`config.mk`:
```
export PLATFORM = ihp-sg13g2
export DESIGN_NAME = falloc_core_flat
export DESIGN_NICKNAME = d
export VERILOG_FILES = /design/src/rtl/falloc_core_if.sv /design/src/rtl/falloc_core.sv /design/src/flat_wrapper.sv
export SDC_FILE = /design/constraint.sdc
export NUM_CORES = 1
export LEC_CHECK = 0
export BUFFER_PORTS_ARGS = -buffer_cell sg13g2_buf_2
export CAP_MARGIN = 25
export CORE_MARGIN = 25
export CORE_UTILIZATION = 24
export DETAILED_ROUTE_END_ITERATION = 10
export PLACE_DENSITY = 0.41
export REMOVE_ABC_BUFFERS = 1
export SLEW_MARGIN = 0
export SYNTH_ARGS = -nofsm -noshare
export SYNTH_HDL_FRONTEND = slang
export SYNTH_SLANG_ARGS = --single-unit
```
`constraint.sdc`:
```
create_clock -name clk_i -period 10.9 [get_ports clk_i]
set_input_delay 1.09 -clock clk_i [delete_from_list [all_inputs] [get_ports clk_i]]
set_output_delay 1.09 -clock clk_i [all_outputs]
set_load 0.02 [all_outputs]
```
`src/rtl/falloc_core_if.sv`:
```
// Client and header-LSU signal bundle for the free-list allocator core.
// Signal names carry the direction as seen from the core; the slave modport
// is the core side, the master modport is the client/LSU environment side.
interface falloc_core_if #(
  parameter int ADDR_W = 32
);
  logic              req_valid_i;
  logic              req_ready_o;
  logic              req_op_i;
  logic [ADDR_W-1:0] req_size_i;
  logic [ADDR_W-1:0] req_ptr_i;
  logic              rsp_valid_o;
  logic [ADDR_W-1:0] rsp_ptr_o;
  logic              rsp_err_o;
  logic              lsu_req_valid_o;
  logic              lsu_req_ready_i;
  logic [1:0]        lsu_req_op_o;
  logic [ADDR_W-1:0] lsu_req_addr_o;
  logic [ADDR_W-1:0] lsu_req_size_o;
  logic [ADDR_W-1:0] lsu_req_next_o;
  logic              lsu_rsp_valid_i;
  logic [ADDR_W-1:0] lsu_rsp_size_i;
  logic [ADDR_W-1:0] lsu_rsp_next_i;

  modport slave (
    input  req_valid_i, req_op_i, req_size_i, req_ptr_i,
    input  lsu_req_ready_i, lsu_rsp_valid_i, lsu_rsp_size_i, lsu_rsp_next_i,
    output req_ready_o, rsp_valid_o, rsp_ptr_o, rsp_err_o,
    output lsu_req_valid_o, lsu_req_op_o, lsu_req_addr_o, lsu_req_size_o, lsu_req_next_o
  );

  modport master (
    output req_valid_i, req_op_i, req_size_i, req_ptr_i,
    output lsu_req_ready_i, lsu_rsp_valid_i, lsu_rsp_size_i, lsu_rsp_next_i,
    input  req_ready_o, rsp_valid_o, rsp_ptr_o, rsp_err_o,
    input  lsu_req_valid_o, lsu_req_op_o, lsu_req_addr_o, lsu_req_size_o, lsu_req_next_o
  );
endinterface

```
`src/rtl/falloc_core.sv`:
```
// First-fit free-list allocator core.
// ALLOC walks the singly linked free list from the sentinel header and carves
// the first block large enough, splitting off the tail when the remainder can
// hold a header plus a minimum payload. FREE pushes a block back at the head.
// Every list access is bracketed by LOCK/UNLOCK on the header LSU, and a hop
// watchdog bounds the walk so a corrupted (circular) list cannot hang the core.
module falloc_core #(
  parameter int                ADDR_W     = 32,
  parameter int                HDR_BYTES  = 16,
  parameter int                ALIGN_LOG2 = 3,
  parameter int                MIN_SPLIT  = 16,
  parameter logic [ADDR_W-1:0] HEAD_ADDR  = 'h10,
  parameter logic [ADDR_W-1:0] NULL_ADDR  = '0,
  parameter int                MAX_HOPS   = 1024
) (
  input logic          clk_i,
  input logic          rst_i,
  falloc_core_if.slave bus
);

  localparam int                HOP_W      = $clog2(MAX_HOPS + 1);
  localparam logic [ADDR_W-1:0] HDR        = ADDR_W'(HDR_BYTES);
  localparam logic [ADDR_W-1:0] SPLIT_MIN  = ADDR_W'(HDR_BYTES + MIN_SPLIT);
  localparam logic [ADDR_W-1:0] ALIGN_MASK = ADDR_W'((1 << ALIGN_LOG2) - 1);
  localparam logic [HOP_W-1:0]  HOP_LIMIT  = HOP_W'(MAX_HOPS);

  localparam logic [1:0] OP_LOCK   = 2'd0;
  localparam logic [1:0] OP_UNLOCK = 2'd1;
  localparam logic [1:0] OP_LOAD   = 2'd2;
  localparam logic [1:0] OP_STORE  = 2'd3;

  localparam logic [3:0] S_IDLE    = 4'd0;
  localparam logic [3:0] S_LOCK    = 4'd1;
  localparam logic [3:0] S_LD_HEAD = 4'd2;
  localparam logic [3:0] S_WALK    = 4'd3;
  localparam logic [3:0] S_LD_BLK  = 4'd4;
  localparam logic [3:0] S_FIT     = 4'd5;
  localparam logic [3:0] S_ST_NEW  = 4'd6;
  localparam logic [3:0] S_ST_PREV = 4'd7;
  localparam logic [3:0] S_UNLOCK  = 4'd8;
  localparam logic [3:0] S_RESP    = 4'd9;

  logic [3:0]        state;
  logic              lsu_acc;
  logic              is_free;
  logic              err_q;
  logic [ADDR_W-1:0] size_q;
  logic [ADDR_W-1:0] blk_q;
  logic [ADDR_W-1:0] prev_q;
  logic [ADDR_W-1:0] prev_size_q;
  logic [ADDR_W-1:0] cand_q;
  logic [ADDR_W-1:0] blk_size_q;
  logic [ADDR_W-1:0] blk_next_q;
  logic [ADDR_W-1:0] new_addr_q;
  logic [ADDR_W-1:0] new_size_q;
  logic [ADDR_W-1:0] new_next_q;
  logic [ADDR_W-1:0] link_q;
  logic [ADDR_W-1:0] rsp_ptr_q;
  logic [HOP_W-1:0]  hops_q;

  logic [ADDR_W:0]   size_sum;
  logic [ADDR_W-1:0] size_rounded;
  logic              imm_err;
  logic              lsu_state;
  logic              lsu_req_valid;
  logic              lsu_done;
  logic [ADDR_W-1:0] fit_diff;
  logic [ADDR_W-1:0] split_addr;

  // Request decode: round the size up to the alignment granule, watching the carry for wrap.
  always_comb begin
    size_sum     = {1'b0, bus.req_size_i} + {1'b0, ALIGN_MASK};
    size_rounded = size_sum[ADDR_W-1:0] & ~ALIGN_MASK;
    imm_err      = size_sum[ADDR_W] || (size_rounded == '0) ||
                   (bus.req_op_i && (bus.req_ptr_i < HDR));
  end

  // LSU handshake: request is up until accepted, done when the matching response arrives
  // (a response in the acceptance cycle itself also counts).
  always_comb begin
    lsu_state = (state == S_LOCK) || (state == S_LD_HEAD) || (state == S_LD_BLK) ||
                (state == S_ST_NEW) || (state == S_ST_PREV) || (state == S_UNLOCK);
    lsu_req_valid = lsu_state && !lsu_acc;
    lsu_done      = lsu_state && bus.lsu_rsp_valid_i && (lsu_acc || bus.lsu_req_ready_i);
    fit_diff      = blk_size_q - size_q;
    split_addr    = cand_q + HDR + size_q;
  end

  // LSU request fields, driven from registered state so they stay stable while stalled.
  always_comb begin
    bus.lsu_req_op_o   = OP_LOCK;
    bus.lsu_req_addr_o = '0;
    bus.lsu_req_size_o = '0;
    bus.lsu_req_next_o = '0;
    if (lsu_req_valid) begin
      case (state)
        S_LOCK: begin
          bus.lsu_req_op_o   = OP_LOCK;
          bus.lsu_req_addr_o = HEAD_ADDR;
        end
        S_LD_HEAD: begin
          bus.lsu_req_op_o   = OP_LOAD;
          bus.lsu_req_addr_o = HEAD_ADDR;
        end
        S_LD_BLK: begin
          bus.lsu_req_op_o   = OP_LOAD;
          bus.lsu_req_addr_o = cand_q;
        end
        S_ST_NEW: begin
          bus.lsu_req_op_o   = OP_STORE;
          bus.lsu_req_addr_o = new_addr_q;
          bus.lsu_req_size_o = new_size_q;
          bus.lsu_req_next_o = new_next_q;
        end
        S_ST_PREV: begin
          bus.lsu_req_op_o   = OP_STORE;
          bus.lsu_req_addr_o = prev_q;
          bus.lsu_req_size_o = prev_size_q;
          bus.lsu_req_next_o = link_q;
        end
        S_UNLOCK: begin
          bus.lsu_req_op_o   = OP_UNLOCK;
          bus.lsu_req_addr_o = HEAD_ADDR;
        end
        default: bus.lsu_req_op_o = OP_LOCK;
      endcase
    end
  end

  // Client-facing outputs; response fields read as zero outside the single RESP cycle.
  always_comb begin
    bus.req_ready_o     = (state == S_IDLE);
    bus.rsp_valid_o     = (state == S_RESP);
    bus.rsp_ptr_o       = (state == S_RESP) ? rsp_ptr_q : '0;
    bus.rsp_err_o       = (state == S_RESP) ? err_q : 1'b0;
    bus.lsu_req_valid_o = lsu_req_valid;
  end

  // Main control: walk/edit the list, with immediate errors going straight to RESP.
  always_ff @(posedge clk_i or posedge rst_i) begin
    if (rst_i) begin
      state       <= S_IDLE;
      lsu_acc     <= 1'b0;
      is_free     <= 1'b0;
      err_q       <= 1'b0;
      size_q      <= '0;
      blk_q       <= '0;
      prev_q      <= '0;
      prev_size_q <= '0;
      cand_q      <= '0;
      blk_size_q  <= '0;
      blk_next_q  <= '0;
      new_addr_q  <= '0;
      new_size_q  <= '0;
      new_next_q  <= '0;
      link_q      <= '0;
      rsp_ptr_q   <= '0;
      hops_q      <= '0;
    end else begin
      if (lsu_done) begin
        lsu_acc <= 1'b0;
      end else if (lsu_req_valid && bus.lsu_req_ready_i) begin
        lsu_acc <= 1'b1;
      end

      case (state)
        S_IDLE: begin
          if (bus.req_valid_i) begin
            is_free   <= bus.req_op_i;
            size_q    <= size_rounded;
            blk_q     <= bus.req_ptr_i - HDR;
            rsp_ptr_q <= '0;
            err_q     <= imm_err;
            state     <= imm_err ? S_RESP : S_LOCK;
          end
        end
        S_LOCK: begin
          if (lsu_done) state <= S_LD_HEAD;
        end
        S_LD_HEAD: begin
          if (lsu_done) begin
            prev_q      <= HEAD_ADDR;
            prev_size_q <= '0;
            if (is_free) begin
              new_addr_q <= blk_q;
              new_size_q <= size_q;
              new_next_q <= bus.lsu_rsp_next_i;
              state      <= S_ST_NEW;
            end else begin
              cand_q <= bus.lsu_rsp_next_i;
              hops_q <= '0;
              state  <= S_WALK;
            end
          end
        end
        S_WALK: begin
          if ((cand_q == NULL_ADDR) || (hops_q == HOP_LIMIT)) begin
            err_q <= 1'b1;
            state <= S_UNLOCK;
          end else begin
            state <= S_LD_BLK;
          end
        end
        S_LD_BLK: begin
          if (lsu_done) begin
            blk_size_q <= bus.lsu_rsp_size_i;
            blk_next_q <= bus.lsu_rsp_next_i;
            state      <= S_FIT;
          end
        end
        S_FIT: begin
          if (blk_size_q < size_q) begin
            prev_q      <= cand_q;
            prev_size_q <= blk_size_q;
            cand_q      <= blk_next_q;
            hops_q      <= hops_q + HOP_W'(1);
            state       <= S_WALK;
          end else if (fit_diff >= SPLIT_MIN) begin
            new_addr_q <= split_addr;
            new_size_q <= fit_diff - HDR;
            new_next_q <= blk_next_q;
            link_q     <= split_addr;
            state      <= S_ST_NEW;
          end else begin
            link_q <= blk_next_q;
            state  <= S_ST_PREV;
          end
        end
        S_ST_NEW: begin
          if (lsu_done) begin
            if (is_free) link_q <= blk_q;
            state <= S_ST_PREV;
          end
        end
        S_ST_PREV: begin
          if (lsu_done) state <= S_UNLOCK;
        end
        S_UNLOCK: begin
          if (lsu_done) begin
            rsp_ptr_q <= (err_q || is_free) ? '0 : (cand_q + HDR);
            state     <= S_RESP;
          end
        end
        S_RESP: begin
          state <= S_IDLE;
        end
        default: state <= S_IDLE;
      endcase
    end
  end

endmodule
```
`src/flat_wrapper.sv`:
```
// flat-port wrapper written by rule: the top's interface ports become plain ports
module falloc_core_flat 
#(
  parameter int                ADDR_W     = 32,
  parameter int                HDR_BYTES  = 16,
  parameter int                ALIGN_LOG2 = 3,
  parameter int                MIN_SPLIT  = 16,
  parameter logic [ADDR_W-1:0] HEAD_ADDR  = 'h10,
  parameter logic [ADDR_W-1:0] NULL_ADDR  = '0,
  parameter int                MAX_HOPS   = 1024
)
  (clk_i, rst_i, bus_req_valid_i, bus_req_op_i, bus_req_size_i, bus_req_ptr_i, bus_lsu_req_ready_i, bus_lsu_rsp_valid_i, bus_lsu_rsp_size_i, bus_lsu_rsp_next_i, bus_req_ready_o, bus_rsp_valid_o, bus_rsp_ptr_o, bus_rsp_err_o, bus_lsu_req_valid_o, bus_lsu_req_op_o, bus_lsu_req_addr_o, bus_lsu_req_size_o, bus_lsu_req_next_o);
  falloc_core_if #(.ADDR_W(ADDR_W)) bus_i ();
  input logic clk_i;
  input logic rst_i;
  input wire logic [$bits(bus_i.req_valid_i)-1:0] bus_req_valid_i;
  input wire logic [$bits(bus_i.req_op_i)-1:0] bus_req_op_i;
  input wire logic [$bits(bus_i.req_size_i)-1:0] bus_req_size_i;
  input wire logic [$bits(bus_i.req_ptr_i)-1:0] bus_req_ptr_i;
  input wire logic [$bits(bus_i.lsu_req_ready_i)-1:0] bus_lsu_req_ready_i;
  input wire logic [$bits(bus_i.lsu_rsp_valid_i)-1:0] bus_lsu_rsp_valid_i;
  input wire logic [$bits(bus_i.lsu_rsp_size_i)-1:0] bus_lsu_rsp_size_i;
  input wire logic [$bits(bus_i.lsu_rsp_next_i)-1:0] bus_lsu_rsp_next_i;
  output wire logic [$bits(bus_i.req_ready_o)-1:0] bus_req_ready_o;
  output wire logic [$bits(bus_i.rsp_valid_o)-1:0] bus_rsp_valid_o;
  output wire logic [$bits(bus_i.rsp_ptr_o)-1:0] bus_rsp_ptr_o;
  output wire logic [$bits(bus_i.rsp_err_o)-1:0] bus_rsp_err_o;
  output wire logic [$bits(bus_i.lsu_req_valid_o)-1:0] bus_lsu_req_valid_o;
  output wire logic [$bits(bus_i.lsu_req_op_o)-1:0] bus_lsu_req_op_o;
  output wire logic [$bits(bus_i.lsu_req_addr_o)-1:0] bus_lsu_req_addr_o;
  output wire logic [$bits(bus_i.lsu_req_size_o)-1:0] bus_lsu_req_size_o;
  output wire logic [$bits(bus_i.lsu_req_next_o)-1:0] bus_lsu_req_next_o;
  assign bus_i.req_valid_i = bus_req_valid_i;
  assign bus_i.req_op_i = bus_req_op_i;
  assign bus_i.req_size_i = bus_req_size_i;
  assign bus_i.req_ptr_i = bus_req_ptr_i;
  assign bus_i.lsu_req_ready_i = bus_lsu_req_ready_i;
  assign bus_i.lsu_rsp_valid_i = bus_lsu_rsp_valid_i;
  assign bus_i.lsu_rsp_size_i = bus_lsu_rsp_size_i;
  assign bus_i.lsu_rsp_next_i = bus_lsu_rsp_next_i;
  assign bus_req_ready_o = bus_i.req_ready_o;
  assign bus_rsp_valid_o = bus_i.rsp_valid_o;
  assign bus_rsp_ptr_o = bus_i.rsp_ptr_o;
  assign bus_rsp_err_o = bus_i.rsp_err_o;
  assign bus_lsu_req_valid_o = bus_i.lsu_req_valid_o;
  assign bus_lsu_req_op_o = bus_i.lsu_req_op_o;
  assign bus_lsu_req_addr_o = bus_i.lsu_req_addr_o;
  assign bus_lsu_req_size_o = bus_i.lsu_req_size_o;
  assign bus_lsu_req_next_o = bus_i.lsu_req_next_o;
  falloc_core #(.ADDR_W(ADDR_W), .HDR_BYTES(HDR_BYTES), .ALIGN_LOG2(ALIGN_LOG2), .MIN_SPLIT(MIN_SPLIT), .HEAD_ADDR(HEAD_ADDR), .NULL_ADDR(NULL_ADDR), .MAX_HOPS(MAX_HOPS)) u_core (.clk_i(clk_i), .rst_i(rst_i), .bus(bus_i));
endmodule
```
; ---- Word-level counts from Yosys, hierarchy flattened
; Index checks and enable logic that the tools add are counted.
[word_totals]
out_inout_bits = 134
word_cells = 151
register_bits = 399
inputBits = 134
[classes]
order_cmp = 3
add_sub_neg = 7
n_reduce_logical = 36
mux = 64
n_eq_ne = 24
[op_table]
columns = op, n
row1 = $mux 32, 28
row2 = $pmux 32 s2, 10
row3 = $pmux 32 s4, 1
row4 = $logic_not 32->1, 2
row5 = $sub 32x5->32 const B, 2
row6 = $mux 4, 10
row7 = $pmux 4 s9, 1
row8 = $add 32x3->33 const B, 1
row9 = $mux 11, 3
row10 = $add 32x32->32, 1
row11 = $add 32x5->32 const B, 1
row12 = $ge 32x6->1 const B, 1
row13 = $lt 32x32->1, 1
row14 = $lt 32x5->1 const B, 1
row15 = $sub 32x32->32, 1
row16 = $ne 2x1->1 const B, 11
row17 = $pmux 11 s2, 1
row18 = $eq 4x3->1 const B, 4
row19 = $add 11x1->11 const B, 1
row20 = $eq 11x11->1 const B, 1
row21 = $logic_or 1x1->1, 10
row22 = $reduce_bool 2->1, 5
row23 = $reduce_and 3->1, 3
row24 = $eq 4x2->1 const B, 2
row25 = other kinds (17), 32

; ---- Longest topological paths before layout
; Gate-level depths: netlist of the first run.
[logic_depth]
depth_word = 10
depth_mapped = 25
mapped_depth_nobuf = 16

; ---- Worst setup path before layout of the first run
; No wires, ideal clock.
[synth_path]
kind = input to register
start = in bus_req_ptr_i[4]
end = reg u_core.err_q
n_path_buf = 4
required_ns = 10.769
t_arrival_ns = 3.401
cell_stages = 20
setup_ns = 0.131
path_slack_ns = 7.368
path_cell_list = buf_2 -> or4_1 -> buf_2 -> nor4_2 -> nand2b_2 -> or4_1 -> buf_1 -> or4_1 -> buf_2 -> nor4_2 -> and3_1 -> nand2b_2 -> nor3_2 -> inv_1 -> nor3_1 -> nor2b_1 -> nand2b_1 -> nor2_1 -> a21oi_1 -> a22oi_1
[synth_between]
elab_chain_len = 5
[synth_rtl]
columns = item, line_no
row1 = start: declaration, flat_wrapper.sv:19  ; input wire logic [$bits(bus_i.req_ptr_i)-1:0] bus_req_ptr_i;
row2 = $lt 32x5->1, falloc_core.sv:75  ; (bus.req_op_i && (bus.req_ptr_i < HDR));
row3 = $logic_and 1x1->1, falloc_core.sv:75
row4 = $logic_or 1x1->1, falloc_core.sv:74  ; imm_err = size_sum[ADDR_W] || (size_rounded == '0) ||
row5 = $mux 1, falloc_core.sv:168  ; if (bus.req_valid_i) begin
row6 = $pmux 1 s2, falloc_core.sv:166  ; case (state)
row7 = end signal: assignment, falloc_core.sv:173  ; err_q <= imm_err;
row8 = end: declaration, falloc_core.sv:46  ; logic err_q;
; No other way between the ends. The select of a mux whose other input is x is not followed.
; A chain may end at the register's enable or synchronous reset.

; ---- Worst setup path in the final report of the first run
[layout_path]
start = reg u_core.size_q[3]
end = reg u_core.new_size_q[6]
[layout_between]
elab_chain_len = 5
elab_cells_between_ends = 10
classes_between = add/sub: 2 / order compare: 2 / eq/ne: 2 / mux: 3 / reduce/logical: 1
[layout_rtl]
columns = item, line_no
row1 = start: declaration, falloc_core.sv:47  ; logic [ADDR_W-1:0] size_q;
row2 = start signal: assignment, falloc_core.sv:170  ; size_q <= size_rounded;
row3 = $sub 32x32->32, falloc_core.sv:85  ; fit_diff = blk_size_q - size_q;
row4 = $sub 32x5->32, falloc_core.sv:220  ; new_size_q <= fit_diff - HDR;
row5 = $mux 32, falloc_core.sv:218  ; end else if (fit_diff >= SPLIT_MIN) begin
row6 = $mux 32, falloc_core.sv:212  ; if (blk_size_q < size_q) begin
row7 = $pmux 32 s2, falloc_core.sv:166
row8 = end signal: assignment, falloc_core.sv:186  ; new_size_q <= size_q;
row9 = end signal: assignment, falloc_core.sv:220
row10 = end: declaration, falloc_core.sv:55  ; logic [ADDR_W-1:0] new_size_q;
; Parallel ways exist; a longest one is shown, timed or not. The select of a mux whose other input is x is not followed.

==> impl_metrics.ini, run 1 <==
[global_routing]
gr-usage-metal2_pct = 16.8
grtUsageTotal_pct = 7.30
grt_busiest_layer = Metal2
overflow = 0
grt_pass1_wl_um = 194000
first_global_vias = 23700
antenna_found_initial = 1
grt_max_degree = 9
use_metal4_pct = 0.0316
metal3_usage_pct = 12.7

[setup_path]
cp_max_fo = 8
crit_required_ps = 11080
end_kind = flop
ff2ff_path_depth = 22
crit_top_cell = buf_1
worst_setup_path_start_kind = flop
arrival_ps = 4770
path_cells = nor2b_2 > a221oi_1 > o21ai_1 > and3_1 > a21o_1 > a221oi_1 > a21o_1 > a221oi_1 > o21ai_1 > and4_1 > nor2_2 > and4_1 > nand3_1 > a21oi_1 > buf_1 > buf_1 > buf_1 > buf_1 > buf_1 > buf_1 > nand2_1 > o21ai_1
crit_slowest_cell = a221oi_1
critPathMaxStageDelay_ps = 400
criticalPathCategory = flop to flop

[floorplanning]
die_area_sq_um = 237000
die_w_um = 487
coreArea_sq_um = 189000
taps = 0
top_level_ports = 268
rows = 115
die_h_um = 487
start_util_pct = 24.2

[place]
dp_slack_ps = 6230
gp_congestion = 0.499
dp_hpwl_um = 113000
dpl.cell_count = 3328
port_buffers = 267

[power]
powerDensity_nw_per_um2 = 155
total_power_mw = 7.79
leakagePower_nw = 8890
ir_drop_v = 0.00769

[cts]
cts_buffer_depth = 3
postCtsSetupBuffers = 0
clk_pin_slew_ps = 30
cts_resized = 0
cts_hold_buffers = 0
clk_latency_ps = 310
numCtsBuffers = 59
tritoncts = built
cts_max_level = 3
cts-root-buf = buf_16
cts.sinks = 399

[final_layout]
stdcell_count = 3394
area_delta_synth_final_pct = 9.83
final_layout_size_suffix_gt1_share_pct = 10.5
nets = 3523
diodes = 0

[timing]
layout_setup_ws_ps = 6310
slew_headroom_pct = 43.0
fin_crit_ps = 4590
finClkSkew_ps = 9.36
rsz0062_at_grt = no
timing.fmax_mhz = 218
drv_fanout = 0
slew_viol_final = 0
worstMarginPinSlew_ps = 1430
fin_setup_tns_ps = 0
hold_violations = 0
setup_viol = 0
period_share_pct = 42.1

[route]
via_count = 22200
antenna_left = 0
routed_wl_um = 136000
via_per_inst = 6.53
wl_per_cell_um = 40.0
drt_iter0_markers = 1009
drc = 0
first_pass_iters = 5

[hold_path]
hold_path.class = flop to flop
holdPathStages = 2

[yosys]
syn_area_sq_um = 45800
ys.flop_type = dfrbpq_1
ys_types = 36
synth.yosys.seq_area_share_pct = 42.7
syn_inst = 3089
synth_seq_cells = 399
yosysWarnings = 1
synth_area_leaders = dfrbpq_1 43%, o21ai_1 7.4%, mux2_1 5.7%
yosys.area.top_type_share_pct = 42.7
synth.most_common_cell = dfrbpq_1
synth_common_cells = 399 x dfrbpq_1, 375 x o21ai_1, 340 x nand2_1
syn_area_per_cell_sq_um = 14.8
yosysTopAreaCell = dfrbpq_1

[status]
status = finished clean

[job]
drv_cap = 0
-- worst max-delay path, delay by kind of cell, from the launching register on --
family | cells | cell delay (ps)
compound gates | 9 | 1870
buf+inv | 6 | 1200
simple gates | 7 | 1150
flops | 1 | 240
-- layout make-up --
type                    instances  area (sq um)
inverters                     147           804
repair buffers                587          4740
fillers                     13200        139000
clock inverters                 1          5.44
flip-flops and latches        399         19500
multi-input cells            2195         22200
clock buffers                  65          2950
-- cells by family after synthesis --
kind of cell | synth area share, %
buffers and inverters | 8.75
AOI/OAI and AO/OA | 16.3
and+or+nand+nor | 20.2
xor gates and xnor gates | 6.37
muxes | 5.67
DFF | 42.7
-- through the flow --
step                instance area (sq um)  util, %  hold slack (ps)
floorplan                           42600        -              261
CTS                                 50300     26.5              284
global placement                    47300     25.0              271
global route                        50300     26.5              296
finish                              50300     26.5              278
detailed placement                  47300     25.0              277
-- worst paths after layout --
| path | start | endpoint | slack, ps |
|---|---|---|---|
| worst max-delay path | u_core.size_q[3] | u_core.new_size_q[6] | 6310 |
| worst min-delay path | u_core.rsp_ptr_q[18] | u_core.rsp_ptr_q[18] | 280 |
| worst max register to register | u_core.size_q[3] | u_core.new_size_q[6] | 6310 |
| worst min register to register | u_core.rsp_ptr_q[18] | u_core.rsp_ptr_q[18] | 280 |
| max in group asynchronous | rst_i | u_core.blk_size_q[30] | 7820 |
| min in group asynchronous | rst_i | u_core.blk_q[3] | 1190 |
-- flip-flops by register name, indices dropped and copies added (netlist names), 32 cells and up --
name and count:
u_core.rsp_ptr_q 32, u_core.prev_size_q 32, u_core.blk_size_q 32, u_core.link_q 32
u_core.prev_q 32, u_core.new_addr_q 32, u_core.blk_next_q 32, u_core.new_next_q 32
u_core.cand_q 32, u_core.new_size_q 32, u_core.blk_q 32
-- layer usage --
layer	part of all wire (%)	vias to the layer above	routed length [um]
Metal1	-	11400	-
Metal2	50	10500	68500
Metal3	48	305	65200
Metal4	1.6	4	2190
Metal5	0.024	-	32
-- power breakdown --
part           internal (mW)  switching, mW  total [mW]
sequential              2.90          0.374        3.28
clock                  0.866          0.476        1.35
combinational           1.21           1.96        3.17
total                   4.98           2.81        7.79
-- cell usage in the layout (no fill, tap or decap), types with 116 or more instances in the layout --
master      n
xnor2_1   159
nand3_1   116
mux2_1    143
a22oi_1   138
nand2_1   340
buf_1     320
inv_1     146
buf_2     267
o21ai_1   375
a21oi_1   191
nor2_1    260
dfrbpq_1  399
(Power assumes the default switching activity.)
==> inputs of run 2 (changes only) <==
Settings changed: ABC_AREA from default to 1, PLACE_DENSITY 0.41 to 0.43.
Clock period 10.9 ns to 4.1 ns, I/O delays scaled along.
==> impl_metrics.ini, run 2 <==
[status]
status = finished clean

[cts]
tritoncts = built
clk_latency_ps = 310
clk_pin_slew_ps = 30
cts_hold_buffers = 0
cts_resized = 0
cts.sinks = 399
cts_buffer_depth = 3
cts-root-buf = buf_16
cts_max_level = 3
postCtsSetupBuffers = 0
numCtsBuffers = 59

[floorplanning]
start_util_pct = 24.3
coreArea_sq_um = 177000
die_h_um = 474
top_level_ports = 268
die_w_um = 474
taps = 0
die_area_sq_um = 224000
rows = 111

[setup_path]
rr_startpoint = u_core.size_q[3]
critPathMaxStageDelay_ps = 490
ff2ff_path_depth = 35
end_kind = flop
cp-startpoint = u_core.size_q[3]
rrSetupSlack_ps = 510
crit_top_cell = nand2_1
worst_setup_path_start_kind = flop
r2r-end = u_core.cand_q[4]
crit_slowest_cell = nor2_1
crit_required_ps = 4270
critical_path.top_delay_family = simple AND/OR/NAND/NOR gates
critPathBufInv = 3
arrival_ps = 3760
criticalPathCategory = flop to flop
cp_max_fo = 8

[final_layout]
nets = 3771
final_common_cell = nand2_1
final_layout_size_suffix_gt1_share_pct = 13.5
stdcell_count = 3642
area_delta_synth_final_pct = 13.3
diodes = 0
layout_common_cells = 814 x nand2_1, 399 x dfrbpq_1, 330 x inv_1

[global_routing]
grt_pass1_wl_um = 178000
grtUsageTotal_pct = 7.15
first_global_vias = 22200
antenna_found_initial = 0
overflow = 0
grt_max_degree = 9

[timing]
rsz0062_at_grt = no
hold_violations = 0
drv_fanout = 0
period_share_pct = 87.5
fin_setup_tns_ps = 0
setup_viol = 0
slew_headroom_pct = 72.9
fin_crit_ps = 3590
slew_viol_final = 0
worstMarginPinSlew_ps = 679
layout_setup_ws_ps = 513
finClkSkew_ps = 9.08
timing.fmax_mhz = 279

[hold_path]
hold_path.class = primary input to flop
holdPathStages = 2
hold_start = bus_req_ptr_i[4]
min_to = u_core.blk_q[4]

[place]
port_buffers = 267
gp_congestion = 0.496
dp_hpwl_um = 105000
dp_slack_ps = 211
dpl.cell_count = 3576

[yosys]
ys.flop_type = dfrbpq_1
ys_types = 35
yosysWarnings = 1
syn_area_sq_um = 43100
synth_area_leaders = dfrbpq_1 45%, nand2_1 14%, o21ai_1 5.8%
synth.yosys.seq_area_share_pct = 45.4
yosysTopAreaCell = dfrbpq_1
yosys.area.top_type_share_pct = 45.4
syn_inst = 3196
syn_area_per_cell_sq_um = 13.5
synth.most_common_cell = nand2_1
synth_common_cells = 814 x nand2_1, 399 x dfrbpq_1, 329 x inv_1
synth_seq_cells = 399

[route]
via_per_inst = 5.88
drt_iter0_markers = 1024
antenna_left = 0
routed_wl_um = 126000
drc = 0
via_count = 21400
wl_per_cell_um = 34.6
first_pass_iters = 4

[power]
total_power_mw = 18.2
leakagePower_nw = 8200
ir_drop_v = 0.0184
powerDensity_nw_per_um2 = 374

[job]
drv_cap = 0
run 2: changes by cell type in the layout (fill, tap and decap cells not counted), moves of 63 or more:
cell     before  now
nand2_1     340  814
inv_1       146  330
mux2_1      143   12
o21ai_1     375  276
and2_1      104    7
xnor2_1     159   67
nor2_1      260  323
run 2: worst register-to-register path: cells and delay by family (launching register included):
kind,cells,stage delay [ps]
compound gates,4,360
buf+inv,3,550
flops,1,230
simple gates,28,2330
run 2: layer usage:
layer	vias up	wire, um	GRT usage (%)
Metal4	0	1790	0.0593
Metal3	215	58500	12.1
Metal1	11400	-	-
Metal2	9809	65700	16.9
Metal5	-	0	0
run 2: through the flow:
step / area, sq um / utilization [%] / hold WS [ps]
floorplan: 41000 / - / 265
global placement: 45900 / 25.8 / 273
detailed placement: 45900 / 25.8 / 274
CTS: 48800 / 27.5 / 175
global route: 48800 / 27.5 / 182
finish: 48800 / 27.5 / 261
run 2: final cells by class:
cell class                 count  area [sq um]
multi-input combinational   2234         19400
clock buffer                  65          2950
inverter                     356          2020
fill                       12400        129000
sequential                   399         19500
timing repair buffer         587          4870
clock inverter                 1          5.44
run 2: how the worst max path moves through the flow:
stage	endpoint	slack, ps	cells past startpoint
finish	u_core.cand_q[4]	510	35
global route	u_core.link_q[26]	100	31
floorplan	u_core.blk_next_q[0]	-3230	1
CTS	u_core.new_size_q[9]	190	38
detailed placement	u_core.new_size_q[9]	210	37
global placement	u_core.new_size_q[2]	250	38
run 2: logic make-up after synthesis:
kind of cell           Yosys count  share of synthesized area, %
flip-flops                     399                          45.4
AND/OR/NAND/NOR               1473                          26.9
AO/OA/AOI/OAI                  655                          14.5
multiplexers                    12                         0.505
XOR/XNOR                        94                          3.17
buffers and inverters          563                          9.56
run 2: where the power goes:
group          switching (mW)  internal, mW  total (mW)
sequential              0.698          7.45        8.15
clock                    1.26          2.30        3.57
combinational            4.28          2.25        6.53
==> inputs of run 3 (changes only) <==
Settings changed: CELL_PAD_IN_SITES_DETAIL_PLACEMENT from default to 0, CELL_PAD_IN_SITES_GLOBAL_PLACEMENT from default to 2, PLACE_DENSITY 0.43 to 0.6.
==> impl_metrics.ini, run 3 (synthesis results as in run 2) <==
[cts]
cts-root-buf = buf_16
cts_buffer_depth = 3
tritoncts = built
cts_resized = 0
cts_hold_buffers = 0
postCtsSetupBuffers = 0
cts_max_level = 3
cts.sinks = 399
clk_pin_slew_ps = 30
numCtsBuffers = 59
clk_latency_ps = 300

[route]
drc = 0
via_per_inst = 5.87
routed_wl_um = 129000
wl_per_cell_um = 35.6
first_pass_iters = 4
drt_iter0_markers = 1023
via_count = 21300
antenna_left = 0

[global_routing]
grtUsageTotal_pct = 7.37
antenna_found_initial = 0
grt_pass1_wl_um = 183000
first_global_vias = 22600
overflow = 0
grt_max_degree = 9

[hold_path]
hold_start = bus_req_ptr_i[4]
hold_path.class = primary input to flop
holdPathStages = 2
min_to = u_core.blk_q[4]

[final_layout]
area_delta_synth_final_pct = 13.3
nets = 3765
final_layout_size_suffix_gt1_share_pct = 13.7
fillers = 12500
layout_common_cells = 814 x nand2_1, 399 x dfrbpq_1, 330 x inv_1
final_common_cell = nand2_1
final_cell_area_sq_um = 48800
diodes = 0

[setup_path]
crit_slowest_cell = dfrbpq_1
arrival_ps = 3720
rrSetupSlack_ps = 570
r2r-end = u_core.new_addr_q[30]
end_kind = flop
crit_required_ps = 4280
critPathMaxStageDelay_ps = 330
criticalPathCategory = flop to flop
cp_max_fo = 8
rr_startpoint = u_core.cand_q[4]
worst_setup_path_start_kind = flop
crit_top_cell = nor2_2
ff2ff_path_depth = 31

[status]
status = finished clean

[job]
drv_cap = 0

[floorplanning]
rows = 111
coreArea_sq_um = 177000
taps = 0
die_w_um = 474
die_area_sq_um = 224000
top_level_ports = 268
start_util_pct = 24.3
die_h_um = 474

[timing]
slew_headroom_pct = 72.2
worstMarginPinSlew_ps = 698
setup_viol = 0
timing.fmax_mhz = 283
fin_crit_ps = 3530
hold_violations = 0
slew_viol_final = 0
finClkSkew_ps = 9.66
period_share_pct = 86.2
fin_setup_tns_ps = 0
drv_fanout = 0
rsz0062_at_grt = no

[place]
port_buffers = 267
placed_cell_area_sq_um = 45900
gp_congestion = 0.495
dp_hpwl_um = 108000

[power]
powerDensity_nw_per_um2 = 376
leakagePower_nw = 8190
total_power_mw = 18.3
ir_drop_v = 0.0129
==> run 3: changes by cell type in the layout (fill, tap and decap cells not counted), sizes merged <==
cell  before  now
buf      652  646
==> run 3: cell type report <==
cell class	instances	area, sq um	area share [%]
Multi-Input combinational cell	2234	19400	39.8
Clock buffer	65	2950	6.04
Clock inverter	1	5.44	0.0112
Inverter	356	2020	4.13
Timing Repair Buffer	581	4860	9.97
Sequential cell	399	19500	40.0
==> run 3: power by group <==
part           total, mW  internal, mW  switching [mW]
sequential          8.17          7.45           0.722
clock               3.58          2.30            1.27
combinational       6.58          2.26            4.33
total               18.3          12.0            6.32
==> run 3: worst max-delay path by stage <==
| stage | startpoint | endpoint | slack (ps) |
|---|---|---|---|
| final | u_core.cand_q[4] | u_core.new_addr_q[30] | 570 |
| after global placement | bus_req_size_i[1] | u_core.state[3] | 390 |
| after detailed placement | bus_req_size_i[1] | u_core.state[3] | 370 |
| after floorplan | rst_i | u_core.blk_next_q[0] | -3230 |
| after CTS | u_core.size_q[3] | u_core.cand_q[24] | 500 |
| after global routing | u_core.cand_q[4] | u_core.new_addr_q[30] | 100 |
==> run 3: per-stage QoR <==
stage	setup WS (ps)	utilization (%)	instances	hold slack, ps
after global placement	392	25.8	3570	274
after detailed placement	375	25.8	3570	277
after CTS	502	27.5	3636	182
after floorplan	-3230	-	2989	265
after global routing	101	27.5	3636	169
final	565	27.5	3636	270
==> run 3: routing by layer <==
| metal | track usage, % | routed length [um] |
|---|---|---|
| Metal5 | 0 | 0 |
| Metal2 | 17.2 | 66900 |
| Metal3 | 12.7 | 61300 |
| Metal4 | 0.0130 | 1320 |
==> run 3: worst max-delay path: cells and delay by family, from the launching register on <==
family                    cells  cell delay, ps
and+or+nand+nor              25            2390
xor gates and xnor gates      3             450
DFF                           1             330
AOI/OAI and AO/OA             1             130
buffers and inverters         2             100
